==> config.mk <==
export PLATFORM = ihp-sg13g2
export DESIGN_NAME = execute
export DESIGN_NICKNAME = d
export VERILOG_FILES = /design/src/rtl/execute.sv
export SDC_FILE = /design/constraint.sdc
export NUM_CORES = 1
export LEC_CHECK = 0
export ABC_AREA = 1
export BUFFER_PORTS_ARGS = -buffer_cell sg13g2_buf_2
export CAP_MARGIN = 20
export CELL_PAD_IN_SITES_DETAIL_PLACEMENT = 0
export CELL_PAD_IN_SITES_GLOBAL_PLACEMENT = 2
export CORE_MARGIN = 30
export CORE_UTILIZATION = 37
export CTS_BUF_LIST = sg13g2_buf_4
export CTS_CLUSTER_SIZE = 5
export DETAILED_ROUTE_END_ITERATION = 12
export PLACE_DENSITY_LB_ADDON = 0.08
export SETUP_SLACK_MARGIN = 0.2
export SYNTH_ARGS = -nofsm -noshare
export SYNTH_HDL_FRONTEND = slang
export SYNTH_SLANG_ARGS = --single-unit
==> constraint.sdc <==
create_clock -name clk -period 6.43 [get_ports clk]
set_clock_uncertainty 0.05 [all_clocks]
set_input_delay 1.286 -clock clk [delete_from_list [all_inputs] [get_ports clk]]
set_output_delay 1.286 -clock clk [all_outputs]
set_load 0.02 [all_outputs]
==> src/rtl/execute.sv <==
// Execute stage of the RV32I five-stage pipeline.
// Registers the decoded instruction, runs the ALU, resolves branches and
// jumps, and redirects fetch with a one-cycle execute_change_pc pulse.
//
// One-hot encodings shared with decode:
//   decode_alu_type    : 0 ADD, 1 SUB, 2 SLT, 3 SLTU, 4 XOR, 5 OR, 6 AND,
//                        7 SLL, 8 SRL, 9 SRA, 10 EQ, 11 NEQ, 12 GE, 13 GEU
//                        (BLT/BLTU are issued as SLT/SLTU)
//   decode_opcode_type : 0 RTYPE, 1 ITYPE, 2 LOAD, 3 STORE, 4 BRANCH, 5 JAL,
//                        6 JALR, 7 LUI, 8 AUIPC, 9 SYSTEM, 10 FENCE
//   exception bits     : 0 instruction-address-misaligned (raised here),
//                        upper bits are passed through from upstream.
//
// Handshake: an instruction moves from decode into this stage on a rising
// edge when clk_en=1, stall=0, flush=0 and no redirect pulse is in flight.
// stall freezes every register except the redirect pulse; flush beats stall.
module execute #(
  parameter int XLEN            = 32,
  parameter int ALU_WIDTH       = 14,
  parameter int OPCODE_WIDTH    = 11,
  parameter int EXCEPTION_WIDTH = 4
) (
  input  logic                       clk,
  input  logic                       rst,
  input  logic [31:0]                decode_pc,
  input  logic [4:0]                 decode_r_rs1,
  input  logic [4:0]                 decode_r_rs2,
  input  logic [4:0]                 decode_r_rd,
  input  logic [31:0]                rs1_data,
  input  logic [31:0]                rs2_data,
  input  logic [31:0]                decode_imm,
  input  logic [2:0]                 decode_funct3,
  input  logic [ALU_WIDTH-1:0]       decode_alu_type,
  input  logic [OPCODE_WIDTH-1:0]    decode_opcode_type,
  input  logic [EXCEPTION_WIDTH-1:0] decode_exception,
  output logic [31:0]                execute_result,
  output logic [31:0]                execute_rs2_data,
  output logic [4:0]                 execute_r_rd,
  output logic [2:0]                 execute_funct3,
  output logic [31:0]                execute_pc,
  output logic [OPCODE_WIDTH-1:0]    execute_opcode_type,
  output logic [EXCEPTION_WIDTH-1:0] execute_exception,
  output logic                       execute_change_pc,
  output logic [31:0]                execute_next_pc,
  input  logic                       clk_en,
  output logic                       next_clk_en,
  input  logic                       stall,
  output logic                       next_stall,
  input  logic                       flush,
  output logic                       next_flush
);

  localparam int A_ADD = 0, A_SUB = 1, A_SLT = 2, A_SLTU = 3, A_XOR = 4;
  localparam int A_OR = 5, A_AND = 6, A_SLL = 7, A_SRL = 8, A_SRA = 9;
  localparam int A_EQ = 10, A_NEQ = 11, A_GE = 12, A_GEU = 13;

  localparam int O_RTYPE = 0, O_BRANCH = 4, O_JAL = 5, O_JALR = 6;
  localparam int O_LUI = 7, O_AUIPC = 8;

  localparam int E_MISALIGNED = 0;

  // Register addresses are only needed by the hazard unit upstream.
  logic unused_addr;
  assign unused_addr = ^{decode_r_rs1, decode_r_rs2};

  logic        is_rtype, is_branch, is_jal, is_jalr, is_lui, is_auipc;
  logic [31:0] op_a, op_b, alu_out;
  logic [4:0]  shamt;
  logic [31:0] pc_plus_imm, jalr_target, target, link, result;
  logic        take, misaligned, redirect, accept;
  logic [EXCEPTION_WIDTH-1:0] exception_in;

  assign is_rtype  = decode_opcode_type[O_RTYPE];
  assign is_branch = decode_opcode_type[O_BRANCH];
  assign is_jal    = decode_opcode_type[O_JAL];
  assign is_jalr   = decode_opcode_type[O_JALR];
  assign is_lui    = decode_opcode_type[O_LUI];
  assign is_auipc  = decode_opcode_type[O_AUIPC];

  // Operand selection: PC-relative ops use the PC, LUI adds to zero.
  always_comb begin
    op_a = rs1_data;
    if (is_auipc || is_jal || is_jalr) op_a = decode_pc;
    else if (is_lui)                   op_a = 32'd0;
    op_b = (is_rtype || is_branch) ? rs2_data : decode_imm;
  end

  assign shamt = op_b[4:0];

  // One-hot ALU; an illegal (zero or multi-hot) selector yields 0.
  always_comb begin
    alu_out = 32'd0;
    case (decode_alu_type)
      ALU_WIDTH'(1) << A_ADD:  alu_out = op_a + op_b;
      ALU_WIDTH'(1) << A_SUB:  alu_out = op_a - op_b;
      ALU_WIDTH'(1) << A_SLT:  alu_out = {31'd0, $signed(op_a) < $signed(op_b)};
      ALU_WIDTH'(1) << A_SLTU: alu_out = {31'd0, op_a < op_b};
      ALU_WIDTH'(1) << A_XOR:  alu_out = op_a ^ op_b;
      ALU_WIDTH'(1) << A_OR:   alu_out = op_a | op_b;
      ALU_WIDTH'(1) << A_AND:  alu_out = op_a & op_b;
      ALU_WIDTH'(1) << A_SLL:  alu_out = op_a << shamt;
      ALU_WIDTH'(1) << A_SRL:  alu_out = op_a >> shamt;
      ALU_WIDTH'(1) << A_SRA:  alu_out = $unsigned($signed(op_a) >>> shamt);
      ALU_WIDTH'(1) << A_EQ:   alu_out = {31'd0, op_a == op_b};
      ALU_WIDTH'(1) << A_NEQ:  alu_out = {31'd0, op_a != op_b};
      ALU_WIDTH'(1) << A_GE:   alu_out = {31'd0, $signed(op_a) >= $signed(op_b)};
      ALU_WIDTH'(1) << A_GEU:  alu_out = {31'd0, op_a >= op_b};
      default:                 alu_out = 32'd0;
    endcase
  end

  // Control-flow resolution: a misaligned target raises an exception instead
  // of redirecting fetch.
  always_comb begin
    pc_plus_imm = decode_pc + decode_imm;
    jalr_target = (rs1_data + decode_imm) & ~32'd1;
    target      = is_jalr ? jalr_target : pc_plus_imm;
    link        = decode_pc + 32'd4;
    result      = (is_jal || is_jalr) ? link : alu_out;
    take        = is_jal || is_jalr || (is_branch && alu_out[0]);
    misaligned  = take && (target[1:0] != 2'b00);
    redirect    = take && !misaligned;
    exception_in = decode_exception;
    if (misaligned) exception_in[E_MISALIGNED] = 1'b1;
  end

  // The instruction right behind a redirect is dropped.
  assign accept = clk_en && !stall && !flush && !execute_change_pc;

  assign next_stall = stall;
  assign next_flush = flush || execute_change_pc;

  // Pipeline register: flush clears, stall holds, accept loads, else bubble.
  always_ff @(posedge clk or posedge rst) begin
    if (rst) begin
      execute_result      <= '0;
      execute_rs2_data    <= '0;
      execute_r_rd        <= '0;
      execute_funct3      <= '0;
      execute_pc          <= '0;
      execute_opcode_type <= '0;
      execute_exception   <= '0;
      execute_change_pc   <= 1'b0;
      execute_next_pc     <= '0;
      next_clk_en         <= 1'b0;
    end else begin
      // The redirect pulse lasts one cycle even under stall.
      execute_change_pc <= accept && redirect;
      if (flush) begin
        next_clk_en       <= 1'b0;
        execute_exception <= '0;
      end else if (!stall) begin
        if (accept) begin
          next_clk_en         <= 1'b1;
          execute_result      <= result;
          execute_rs2_data    <= rs2_data;
          execute_r_rd        <= decode_r_rd;
          execute_funct3      <= decode_funct3;
          execute_pc          <= decode_pc;
          execute_opcode_type <= decode_opcode_type;
          execute_exception   <= exception_in;
          execute_next_pc     <= target;
        end else begin
          next_clk_en       <= 1'b0;
          execute_exception <= '0;
        end
      end
    end
  end

endmodule

==> load_flow_metrics.sql, run 1 <==
INSERT INTO impl_metrics (metric_group, metric, value, unit) VALUES
('route', 'wirelength', '112', 'mm'),
('clock_tree', 'cts-root-to-sink-buffers', '3', ''),
('worst_setup_path', 'worst_ep_arrival_time', '5.39', 'ns'),
('die', 'floorplan.die_area', '127000', 'µm²'),
('worst_setup_path', 'crit_path_top_delay_cell', 'nand3_1', ''),
('power_and_ir_drop', 'power_density', '89.9', 'nW/µm²'),
('clock_tree', 'h-tree-depth', '5', ''),
('power_and_ir_drop', 'clkPwrFrac', '17.0', '%'),
('worst_setup_path', 'worstSetupEndpointType', 'register', ''),
('place', 'hpwl', '98.3', 'mm'),
('global_routing', 'grt_start_max_net_pins', '17', ''),
('global_routing', 'grt_pass1_vias', '20800', ''),
('timing', 'grt_setup_unrepaired', 'no', ''),
('synth', 'syn-instance-count', '3088', ''),
('synth', 'synth_xor_area_share', '1.03', '%'),
('synth', 'synthDistinctLibCells', '38', ''),
('clock_tree', 'clkTransAtPathRegs', '0.04', 'ns'),
('route', 'detailroute.wirelength.metal4', '4.21', 'mm'),
('timing', 'setup_viol_count_final', '0', ''),
('power_and_ir_drop', 'cell_internal_pwr', '2140', 'µW'),
('route', 'routed.top_layer', 'Metal5', ''),
('clock_tree', 'tritoncts_clock_tree', 'done', ''),
('synth', 'synth_top_area_share', '23.1', '%'),
('die', 'die_w', '356', 'µm'),
('place', 'buffer_ports.inserted', '324', ''),
('die', 'core.rowCount', '78', ''),
('place', 'placed_cells', '3421', ''),
('final_layout', 'final_net_count', '3652', ''),
('route', 'post-route-drc-count', '0', ''),
('synth', 'synthMuxAreaShare', '1.29', '%'),
('global_routing', 'antenna_found_initial', '0', ''),
('flow_run', 'drv.max_cap_violation_count', '0', ''),
('worst_setup_path', 'critical_path.startpoint_type', 'input pin', ''),
('timing', 'final_max_slew_viol_count', '0', ''),
('route', 'route.vias.total', '21200', ''),
('timing', 'final_min_period_over_clock_period', '79.4', '%'),
('synth', 'ys.warnings.count', '1', ''),
('power_and_ir_drop', 'p_sw', '1030', 'µW'),
('clock_tree', 'cts_buffers', '49', ''),
('final_layout', 'antenna-diode-count', '0', ''),
('power_and_ir_drop', 'power_switching_share', '32.5', '%'),
('status', 'result_of_the_run', 'finished with violations', ''),
('global_routing', 'grt_overflow_total', '0', ''),
('route', 'wire_per_inst', '32.3', 'µm'),
('worst_setup_path', 'path_common_cell', 'nand2_2', ''),
('clock_tree', 'clock_network_latency_to_the_later_pin_of_the_worst_skew_pair', '0.45', 'ns'),
('synth', 'syn_nets', '3268', ''),
('route', 'drtIter0Drc', '1209', ''),
('power_and_ir_drop', 'power_frac_comb', '34.2', '%'),
('min_path', 'hold_path_class', 'register to register', ''),
('synth', 'synth-seq-area-share', '23.1', '%'),
('final_layout', 'area_delta_synth_final', '8.88', '%'),
('place', 'gpl.final_weighted_congestion', '0.575', ''),
('synth', 'synth-seq-cells', '153', ''),
('route', 'first_pass_iters', '7', ''),
('route', 'wirelength_metal2', '51.8', 'mm'),
('synth', 'syn-cell-area', '32500', 'µm²'),
('timing', 'number_of_max_fanout_violations_in_the_final_report', '1', ''),
('status', 'failed_checks', 'fanout limit', ''),
('synth', 'synth_top_flop_cell', 'dfrbpq_1', ''),
('die', 'chipHeight', '356', 'µm'),
('final_layout', 'drive_gt1_share', '15.7', '%'),
('synth', 'synth_simple_gate_area_share', '38.1', '%'),
('worst_setup_path', 'cp_max_fo', '8', ''),
('die', 'io_pins', '335', ''),
('power_and_ir_drop', 'seq_power_share', '48.8', '%'),
('global_routing', 'grt_pass1_wl', '159', 'mm'),
('clock_tree', 'clkSinkCount', '153', ''),
('clock_tree', 'cts_repair_resize_count', '0', ''),
('power_and_ir_drop', 'peakVddDrop', '8.15', 'mV'),
('route', 'route.detailed.vias_per_inst', '6.09', '');
-- per-layer routing --
metal | global-route usage [%] | vias to the layer above
Metal5 | 0 | -
Metal4 | 0.110 | 12
Metal3 | 20.4 | 584
Metal2 | 24.6 | 9728
Metal1 | - | 10800
-- through the flow --
stage          hold WS, ns  setup slack [ns]  utilization, %  cell area (µm²)  total power, µW
3_5_place_dp         0.230             0.886            39.7            34600             2650
5_1_grt              0.256             0.998            40.6            35400             3360
3_3_place_gp         0.226             0.937            39.7            34600             2640
6_report             0.240              1.32            40.6            35400             3180
4_1_cts              0.243              1.41            40.6            35400             3190
2_1_floorplan        0.277              2.11               -            32500             2280
-- state kept, by name, indices dropped and copies added, names as in the netlist --
register and count:
execute_r_rd 5, next_clk_en 1, execute_change_pc 1, execute_result 32, execute_pc 32, execute_exception 4, execute_funct3 3, execute_next_pc 32
execute_opcode_type 11, execute_rs2_data 32
-- path summary, 6_finish.rpt --
path	startpoint	cells past startpoint	endpoint
setup / recovery	decode_opcode_type[4]	44	execute_exception[0]$_DFFE_PP0P_
hold / removal	execute_rs2_data[10]$_DFFE_PP0P_	2	execute_rs2_data[10]$_DFFE_PP0P_
setup reg to reg	execute_change_pc$_DFF_PP0_	8	execute_result[25]$_DFFE_PP0P_
hold reg to reg	execute_rs2_data[10]$_DFFE_PP0P_	2	execute_rs2_data[10]$_DFFE_PP0P_
max in group asynchronous	rst	7	execute_result[28]$_DFFE_PP0P_
min in group asynchronous	rst	2	execute_funct3[0]$_DFFE_PP0P_
-- placed cells by master, fill, tap and decap left out, drive strengths merged --
cell / count
a21o: 14
nand3b: 13
xnor2: 21
nand4: 16
a22oi: 66
nor2b: 21
nor4: 15
or2: 2
nand2b: 75
nor2: 319
o21ai: 379
a21oi: 234
nand3: 232
buf: 578
and2: 21
xor2: 2
nor3: 48
and3: 2
mux2: 23
inv: 466
dfrbpq: 153
a221oi: 32
nand2: 745
-- kinds of logic after synthesis --
logic type	Yosys count
xor gates and xnor gates	23
buffers and inverters	655
and+or+nand+nor	1509
AOI/OAI and AO/OA	725
muxes	23
DFF	153
-- cell usage after synthesis, drive strengths merged, types with 13 or more instances --
library cell / n
nor2b: 21
inv: 459
nor2: 319
buf: 196
nor3: 48
nand2: 745
and2: 21
a21oi: 234
nor4: 15
a21o: 14
mux2: 23
xnor2: 21
dfrbpq: 153
a22oi: 66
o21ai: 379
a221oi: 32
nand3: 232
nand2b: 75
nand3b: 13
nand4: 16
-- worst max-delay path, delay by kind of cell --
kind | cells | cell delay (ns)
AO/OA/AOI/OAI | 1 | 0.11
buffers and inverters | 7 | 1.11
AND/OR/NAND/NOR | 36 | 2.88
-- layout make-up --
| class | instances | area (µm²) |
|---|---|---|
| inverter | 459 | 2600 |
| clock buffer | 49 | 711 |
| timing repair buffer | 529 | 4430 |
| multi-input combinational | 2280 | 20100 |
| clock inverter | 7 | 38.1 |
| sequential | 153 | 7500 |
| fill | 6093 | 51800 |
-- power groups by stage --
stage | Clock [µW] | Combinational [µW] | Sequential, µW
2_1_floorplan | 0 | 612 | 1660
3_3_place_gp | 0 | 1080 | 1560
3_5_place_dp | 0 | 1090 | 1560
4_1_cts | 550 | 1090 | 1550
5_1_grt | 590 | 1210 | 1560
6_report | 540 | 1090 | 1550
No activity file was read; power rests on OpenSTA's default activity.
==> run 2, diff against run 1 <==
--- a/config.mk
+++ b/config.mk
@@ -11,7 +11,7 @@
 export CELL_PAD_IN_SITES_DETAIL_PLACEMENT = 0
 export CELL_PAD_IN_SITES_GLOBAL_PLACEMENT = 2
 export CORE_MARGIN = 30
-export CORE_UTILIZATION = 37
+export CORE_UTILIZATION = 31
 export CTS_BUF_LIST = sg13g2_buf_4
 export CTS_CLUSTER_SIZE = 5
 export DETAILED_ROUTE_END_ITERATION = 12
==> constraint.sdc (replaced) <==
create_clock -name clk -period 4.2 [get_ports clk]
set_clock_uncertainty 0.05 [all_clocks]
set_input_delay 0.84 -clock clk [delete_from_list [all_inputs] [get_ports clk]]
set_output_delay 0.84 -clock clk [all_outputs]
set_load 0.02 [all_outputs]
==> run 2 against run 1 <==
The flow still finishes with violations (fanout limit); setup slack worse by 1.1 ns; worst hold slack about the same; register-to-register slack worse by 2.4 ns; combinational power up 69%; clock power up 61%; sequential power up 53%; critical path type unchanged; largest cell class unchanged; highest routed layer unchanged.
==> load_flow_metrics.sql, run 2 (synthesized netlist as in run 1, its figures left out) <==
INSERT INTO impl_metrics (metric_group, metric, value, unit) VALUES
('status', 'result_of_the_run', 'finished with violations', ''),
('status', 'failed_checks', 'fanout limit', ''),
('worst_setup_path', 'critical_path.startpoint_type', 'input pin', ''),
('clock_tree', 'cts-root-to-sink-buffers', '3', ''),
('place', 'post_dp_cell_area', '37400', 'µm²'),
('flow_run', 'drv.max_cap_violation_count', '0', ''),
('clock_tree', 'clkTransAtPathRegs', '0.04', 'ns'),
('die', 'initial_core_utilization', '31.3', '%'),
('global_routing', 'grt_start_max_net_pins', '17', ''),
('die', 'chipHeight', '384', 'µm'),
('worst_setup_path', 'worst_r2r_startpoint', 'execute_change_pc$_DFF_PP0_', ''),
('power_and_ir_drop', 'power_frac_comb', '36.2', '%'),
('power_and_ir_drop', 'p_sw', '1690', 'µW'),
('global_routing', 'antenna_found_initial', '1', ''),
('route', 'first_pass_iters', '5', ''),
('worst_setup_path', 'worstPathRequired', '4.48', 'ns'),
('min_path', 'hold_path_end', 'execute_pc[13]$_DFFE_PP0P_', ''),
('worst_setup_path', 'path_common_cell', 'buf_1', ''),
('clock_tree', 'cts_buffers', '49', ''),
('place', 'buffer_ports.inserted', '324', ''),
('min_path', 'hold_path_class', 'register to register', ''),
('die', 'fp.coreArea', '104000', 'µm²'),
('final_layout', 'antenna-diode-count', '0', ''),
('global_routing', 'grt_pass1_vias', '22700', ''),
('final_layout', 'final_common_cell', 'nand2_1', ''),
('timing', 'holdWs', '0.240', 'ns'),
('min_path', 'worst_hold_path.num_cells', '2', ''),
('final_layout', 'drive_gt1_share', '15.5', '%'),
('timing', 'final_max_slew_viol_count', '0', ''),
('die', 'core.rowCount', '85', ''),
('final_layout', 'post-route-util', '37.3', '%'),
('route', 'wire_per_inst', '31.4', 'µm'),
('die', 'io_pins', '335', ''),
('timing', 'maxSlewHeadroom', '72.7', '%'),
('power_and_ir_drop', 'cell_internal_pwr', '3390', 'µW'),
('clock_tree', 'root_buffer', 'buf_4', ''),
('worst_setup_path', 'cpPeakStageDelay', '0.18', 'ns'),
('timing', 'fin_ws', '0.253', 'ns'),
('clock_tree', 'tritoncts_clock_tree', 'done', ''),
('timing', 'worst_tran_pin_value', '0.685', 'ns'),
('worst_setup_path', 'timing.reg2reg.setup_slack', '2.07', 'ns'),
('route', 'drtIter0Drc', '1269', ''),
('global_routing', 'grt_pass1_wl', '173', 'mm'),
('route', 'ant_nets', '0', ''),
('worst_setup_path', 'cp_max_fo', '3', ''),
('final_layout', 'area_delta_synth_final', '19.1', '%'),
('power_and_ir_drop', 'power_density', '131', 'nW/µm²'),
('timing', 'finalHoldViolCount', '0', ''),
('route', 'detailroute.wirelength.metal4', '5.02', 'mm'),
('final_layout', 'post-route-cell-area', '38700', 'µm²'),
('min_path', 'hp-start', 'execute_pc[13]$_DFFE_PP0P_', ''),
('worst_setup_path', 'type_of_the_worst_setup_path', 'input pin to register', ''),
('route', 'post-route-drc-count', '0', ''),
('power_and_ir_drop', 'total_power', '5090', 'µW'),
('power_and_ir_drop', 'peakVddDrop', '3.34', 'mV'),
('global_routing', 'groute.usage.overall', '10.5', '%'),
('timing', 'final_period_demand_of_the_worst_path', '3.95', 'ns'),
('place', 'hpwl', '106', 'mm'),
('global_routing', 'grt_overflow_total', '0', ''),
('clock_tree', 'clock_network_latency_to_the_later_pin_of_the_worst_skew_pair', '0.46', 'ns'),
('clock_tree', 'h-tree-depth', '5', ''),
('power_and_ir_drop', 'clkPwrFrac', '17.1', '%'),
('timing', 'final_min_period_over_clock_period', '94.0', '%'),
('timing', 'achievable-frequency', '253', 'MHz'),
('place', 'gpl.final_weighted_congestion', '0.564', ''),
('timing', 'setup_viol_count_final', '0', ''),
('worst_setup_path', 'reg2reg_depth', '8', ''),
('timing', 'number_of_max_fanout_violations_in_the_final_report', '1', ''),
('route', 'route.detailed.vias_per_inst', '5.92', ''),
('route', 'wirelength', '122', 'mm'),
('power_and_ir_drop', 'cellLeakagePower', '4.14', 'µW'),
('worst_setup_path', 'worstSetupEndpointType', 'register', ''),
('timing', 'grt_setup_unrepaired', 'yes', ''),
('power_and_ir_drop', 'power_switching_share', '33.3', '%'),
('clock_tree', 'clkSinkCount', '153', ''),
('die', 'die_w', '384', 'µm'),
('die', 'n_tap_cell', '0', ''),
('worst_setup_path', 'reg2reg_to', 'execute_result[0]$_DFFE_PP0P_', ''),
('power_and_ir_drop', 'seq_power_share', '46.7', '%'),
('route', 'wirelength_metal2', '58.8', 'mm'),
('die', 'floorplan.die_area', '147000', 'µm²'),
('route', 'metal3RoutedLength', '57.6', 'mm'),
('worst_setup_path', 'crit_path_top_delay_cell', 'o21ai_1', ''),
('route', 'route.vias.total', '22900', ''),
('final_layout', 'final_cell_mix', '642 x nand2_1, 557 x buf_1, 435 x inv_1, 379 x o21ai_1, 342 x buf_2', ''),
('final_layout', 'final_net_count', '4040', ''),
('place', 'placement.setup.worst_slack', '-0.149', 'ns'),
('worst_setup_path', 'worst_ep_arrival_time', '4.23', 'ns');
## run 2: worst max-delay path: cells and delay by family
kind                   cells  cell delay (ns)
XOR/XNOR                   1             0.12
AND/OR/NAND/NOR           15             1.38
AO/OA/AOI/OAI              6             0.67
buffers and inverters     19             1.23
## run 2: cell type report
class | count | area [µm²]
fill | 7350 | 65100
inverter | 459 | 2600
clock buffer | 49 | 711
multi-input combinational | 2280 | 20200
clock inverter | 7 | 38.1
timing repair buffer | 917 | 7660
sequential | 153 | 7500
## run 2: per-layer routing
metal   vias to the layer above  share of wire, %  GRT usage [%]
Metal4                       14               4.1          0.332
Metal2                    10600                48           23.8
Metal5                        -             0.076              0
Metal1                    11600                 -              -
Metal3                      648                47           18.2
## run 2: timing repair
action | in CTS | in global routing
resized for setup | 0 | 24
setup buffers | 0 | 49
hold buffers | 0 | 0
endpoints found under the hold margin | 0 | 0
setup endpoints to repair | 0 | 11
## run 2: worst max path at each step
stage	startpoint	endpoint	slack (ns)
global route	decode_pc[1]	execute_next_pc[18]$_DFFE_PP0P_	-0.03
detailed placement	decode_imm[1]	execute_next_pc[31]$_DFFE_PP0P_	-0.15
finish	decode_pc[1]	execute_next_pc[18]$_DFFE_PP0P_	0.25
global placement	decode_imm[1]	execute_next_pc[31]$_DFFE_PP0P_	-0.08
CTS	decode_imm[1]	execute_next_pc[31]$_DFFE_PP0P_	0.33
floorplan	decode_opcode_type[6]	execute_result[31]$_DFFE_PP0P_	0.33
## run 2: power by group through the flow
stage / clock [µW] / combinational (µW) / sequential (µW)
after detailed placement: 0 / 1820 / 2400
final: 870 / 1840 / 2370
after floorplan: 0 / 936 / 2550
after global routing: 966 / 2050 / 2390
after global placement: 0 / 1810 / 2390
after CTS: 890 / 1830 / 2380
## run 2: through the flow
step,setup TNS (ns),instances
final,0,3865
after global routing,-0.0299,3865
after CTS,0,3816
after detailed placement,-0.445,3760
after global placement,-0.166,3760
after floorplan,0,3088
==> run 3, diff against run 2 <==
--- a/config.mk
+++ b/config.mk
@@ -13,9 +13,11 @@
 export CORE_MARGIN = 30
 export CORE_UTILIZATION = 31
 export CTS_BUF_LIST = sg13g2_buf_4
+export CTS_CLUSTER_DIAMETER = 200
 export CTS_CLUSTER_SIZE = 5
 export DETAILED_ROUTE_END_ITERATION = 12
 export PLACE_DENSITY_LB_ADDON = 0.08
+export REMOVE_ABC_BUFFERS = 1
 export SETUP_SLACK_MARGIN = 0.2
 export SYNTH_ARGS = -nofsm -noshare
 export SYNTH_HDL_FRONTEND = slang
==> run 3 against run 2 <==
The flow finishes with violations (fanout limit, setup timing); flip-flop and latch count is the same; total power is 4.4% higher; utilization up 3.4 points; largest cell class unchanged; sequential power hardly changed; cell area rose by 9.2%; clock power is 1% lower; first-iteration DRC count grew 25%; largest power group unchanged; non-clock buffer count grew 403; final cell count increased by 10%; register-to-register slack improved by 0.05 ns; setup slack got worse by 0.90 ns; critical path depth increased by 18.
==> load_flow_metrics.sql, run 3 (synthesized netlist as in run 1, its figures left out) <==
INSERT INTO impl_metrics (metric_group, metric, value, unit) VALUES
('final_layout', 'drive_gt1_share', '17.2', '%'),
('die', 'chipHeight', '384', 'µm'),
('worst_setup_path', 'cp_max_fo', '3', ''),
('route', 'first_pass_iters', '5', ''),
('power_and_ir_drop', 'power_density', '126', 'nW/µm²'),
('route', 'detailroute.wirelength.metal4', '8.42', 'mm'),
('worst_setup_path', 'cpPeakStageDelay', '0.20', 'ns'),
('route', 'wirelength', '133', 'mm'),
('die', 'die_w', '384', 'µm'),
('route', 'wire_per_inst', '31.2', 'µm'),
('global_routing', 'grt_overflow_total', '0', ''),
('timing', 'maxSlewHeadroom', '77.5', '%'),
('clock_tree', 'clkSinkCount', '153', ''),
('clock_tree', 'clkTransAtPathRegs', '0.04', 'ns'),
('timing', 'setup_viol_count_final', '13', ''),
('timing', 'final_min_period_over_clock_period', '116', '%'),
('place', 'gpl.final_weighted_congestion', '0.541', ''),
('final_layout', 'fillCellCount', '7190', ''),
('worst_setup_path', 'worstSetupEndpointType', 'register', ''),
('clock_tree', 'cts_buffers', '49', ''),
('clock_tree', 'clock_network_latency_to_the_later_pin_of_the_worst_skew_pair', '0.47', 'ns'),
('die', 'core.rowCount', '85', ''),
('worst_setup_path', 'crit_path_top_delay_cell', 'o21ai_1', ''),
('die', 'fp.coreArea', '104000', 'µm²'),
('route', 'ant_nets', '0', ''),
('timing', 'tns_setup', '-4.08', 'ns'),
('timing', 'worst_tran_pin_value', '0.564', 'ns'),
('power_and_ir_drop', 'peakVddDrop', '3.56', 'mV'),
('final_layout', 'sequential_cell_area_in_the_final_layout', '7500', 'µm²'),
('final_layout', 'area_delta_synth_final', '30.0', '%'),
('place', 'post_dp_cell_area', '38200', 'µm²'),
('final_layout', 'final_common_cell', 'buf_1', ''),
('final_layout', 'post-route-cell-area', '42200', 'µm²'),
('global_routing', 'grt_pass1_vias', '24300', ''),
('final_layout', 'final-instance-count-excl-fill', '4268', ''),
('worst_setup_path', 'type_of_the_worst_setup_path', 'input pin to register', ''),
('clock_tree', 'root_buffer', 'buf_4', ''),
('clock_tree', 'h-tree-depth', '5', ''),
('final_layout', 'multi_input_area', '20400', 'µm²'),
('clock_tree', 'tritoncts_clock_tree', 'done', ''),
('route', 'drtIter0Drc', '1588', ''),
('worst_setup_path', 'critical_path.startpoint_type', 'input pin', ''),
('die', 'io_pins', '335', ''),
('global_routing', 'antenna_found_initial', '1', ''),
('worst_setup_path', 'timing.reg2reg.setup_slack', '2.12', 'ns'),
('place', 'placed_cells', '3882', ''),
('global_routing', 'groute.usage.overall', '11.3', '%'),
('timing', 'fin_ws', '-0.651', 'ns'),
('place', 'placement.setup.worst_slack', '-0.655', 'ns'),
('timing', 'achievable-frequency', '206', 'MHz'),
('flow_run', 'drv.max_cap_violation_count', '0', ''),
('timing', 'final_max_slew_viol_count', '0', ''),
('global_routing', 'grt_start_max_net_pins', '17', ''),
('clock_tree', 'cts-root-to-sink-buffers', '3', ''),
('worst_setup_path', 'worst_ep_arrival_time', '5.17', 'ns'),
('die', 'floorplan.die_area', '147000', 'µm²'),
('route', 'route.detailed.vias_per_inst', '5.86', ''),
('timing', 'finalHoldViolCount', '0', ''),
('place', 'hpwl', '111', 'mm'),
('clock_tree', 'cts_hold_buf', '0', ''),
('timing', 'final_period_demand_of_the_worst_path', '4.85', 'ns'),
('die', 'initial_core_utilization', '31.3', '%'),
('min_path', 'hold_path_class', 'register to register', ''),
('status', 'failed_checks', 'fanout limit, setup timing', ''),
('global_routing', 'grt_pass1_wl', '186', 'mm'),
('timing', 'number_of_max_fanout_violations_in_the_final_report', '1', ''),
('route', 'post-route-drc-count', '0', ''),
('place', 'buffer_ports.inserted', '324', ''),
('route', 'route.vias.total', '25000', ''),
('worst_setup_path', 'path_common_cell', 'buf_1', ''),
('timing', 'grt_setup_unrepaired', 'yes', ''),
('final_layout', 'final_cell_mix', '883 x buf_1, 605 x nand2_1, 432 x inv_1, 398 x buf_2, 379 x o21ai_1', ''),
('status', 'result_of_the_run', 'finished with violations', ''),
('die', 'n_tap_cell', '0', ''),
('route', 'wirelength_metal2', '63.1', 'mm'),
('worst_setup_path', 'worstPathRequired', '4.52', 'ns'),
('route', 'metal3RoutedLength', '61.2', 'mm'),
('final_layout', 'final_net_count', '4443', ''),
('power_and_ir_drop', 'cellLeakagePower', '3.96', 'µW'),
('final_layout', 'antenna-diode-count', '0', '');
==> run 3: path summary, 6_finish.rpt <==
path,from,endpoint,depth (start not counted)
setup / recovery,decode_imm[1],execute_next_pc[5]$_DFFE_PP0P_,59
hold / removal,execute_pc[11]$_DFFE_PP0P_,execute_pc[11]$_DFFE_PP0P_,2
setup reg to reg,execute_change_pc$_DFF_PP0_,execute_result[23]$_DFFE_PP0P_,7
hold reg to reg,execute_pc[11]$_DFFE_PP0P_,execute_pc[11]$_DFFE_PP0P_,2
max in group asynchronous,rst,execute_next_pc[15]$_DFFE_PP0P_,5
min in group asynchronous,rst,execute_next_pc[5]$_DFFE_PP0P_,2
==> run 3: layer usage <==
| layer | global-route usage (%) | share of wire (%) | vias up |
|---|---|---|---|
| Metal5 | 0 | 0.22 | - |
| Metal3 | 19.1 | 46 | 1084 |
| Metal2 | 26.0 | 47 | 11400 |
| Metal4 | 0.605 | 6.3 | 42 |
| Metal1 | - | - | 12400 |
==> run 3: cell type report <==
class	instances	area share [%]
clock buffer	49	1.68
clock inverter	7	0.0902
inverter	459	6.20
multi-input combinational	2280	48.3
sequential	153	17.7
timing repair buffer	1320	26.0
==> run 3: timing repair <==
action / CTS / global route
setup buffers: 250 / 80
endpoints found under the setup margin: 8 / 27
endpoints found under the hold margin: 0 / 0
pin swaps: 28 / 81
gates resized for setup: 25 / 136
==> run 3: power by group <==
part / internal (µW) / total (µW) / switching [µW]
combinational: 798 / 2070 / 1280
sequential: 2290 / 2370 / 85.7
clock: 433 / 861 / 425
==> run 3: worst max-delay path, delay by kind of cell <==
family,cells,cell delay [ns]
buffers and inverters,50,3.42
AOI/OAI and AO/OA,6,0.68
and+or+nand+nor,3,0.18
==> run 3: through the flow <==
step | utilization [%] | hold WS [ns] | power [µW]
2_1_floorplan | - | 0.277 | 3410
4_1_cts | 39.5 | 0.243 | 5220
3_5_place_dp | 36.8 | 0.230 | 4260
3_3_place_gp | 36.8 | 0.226 | 4250
6_report | 40.7 | 0.237 | 5310
5_1_grt | 40.7 | 0.255 | 5620
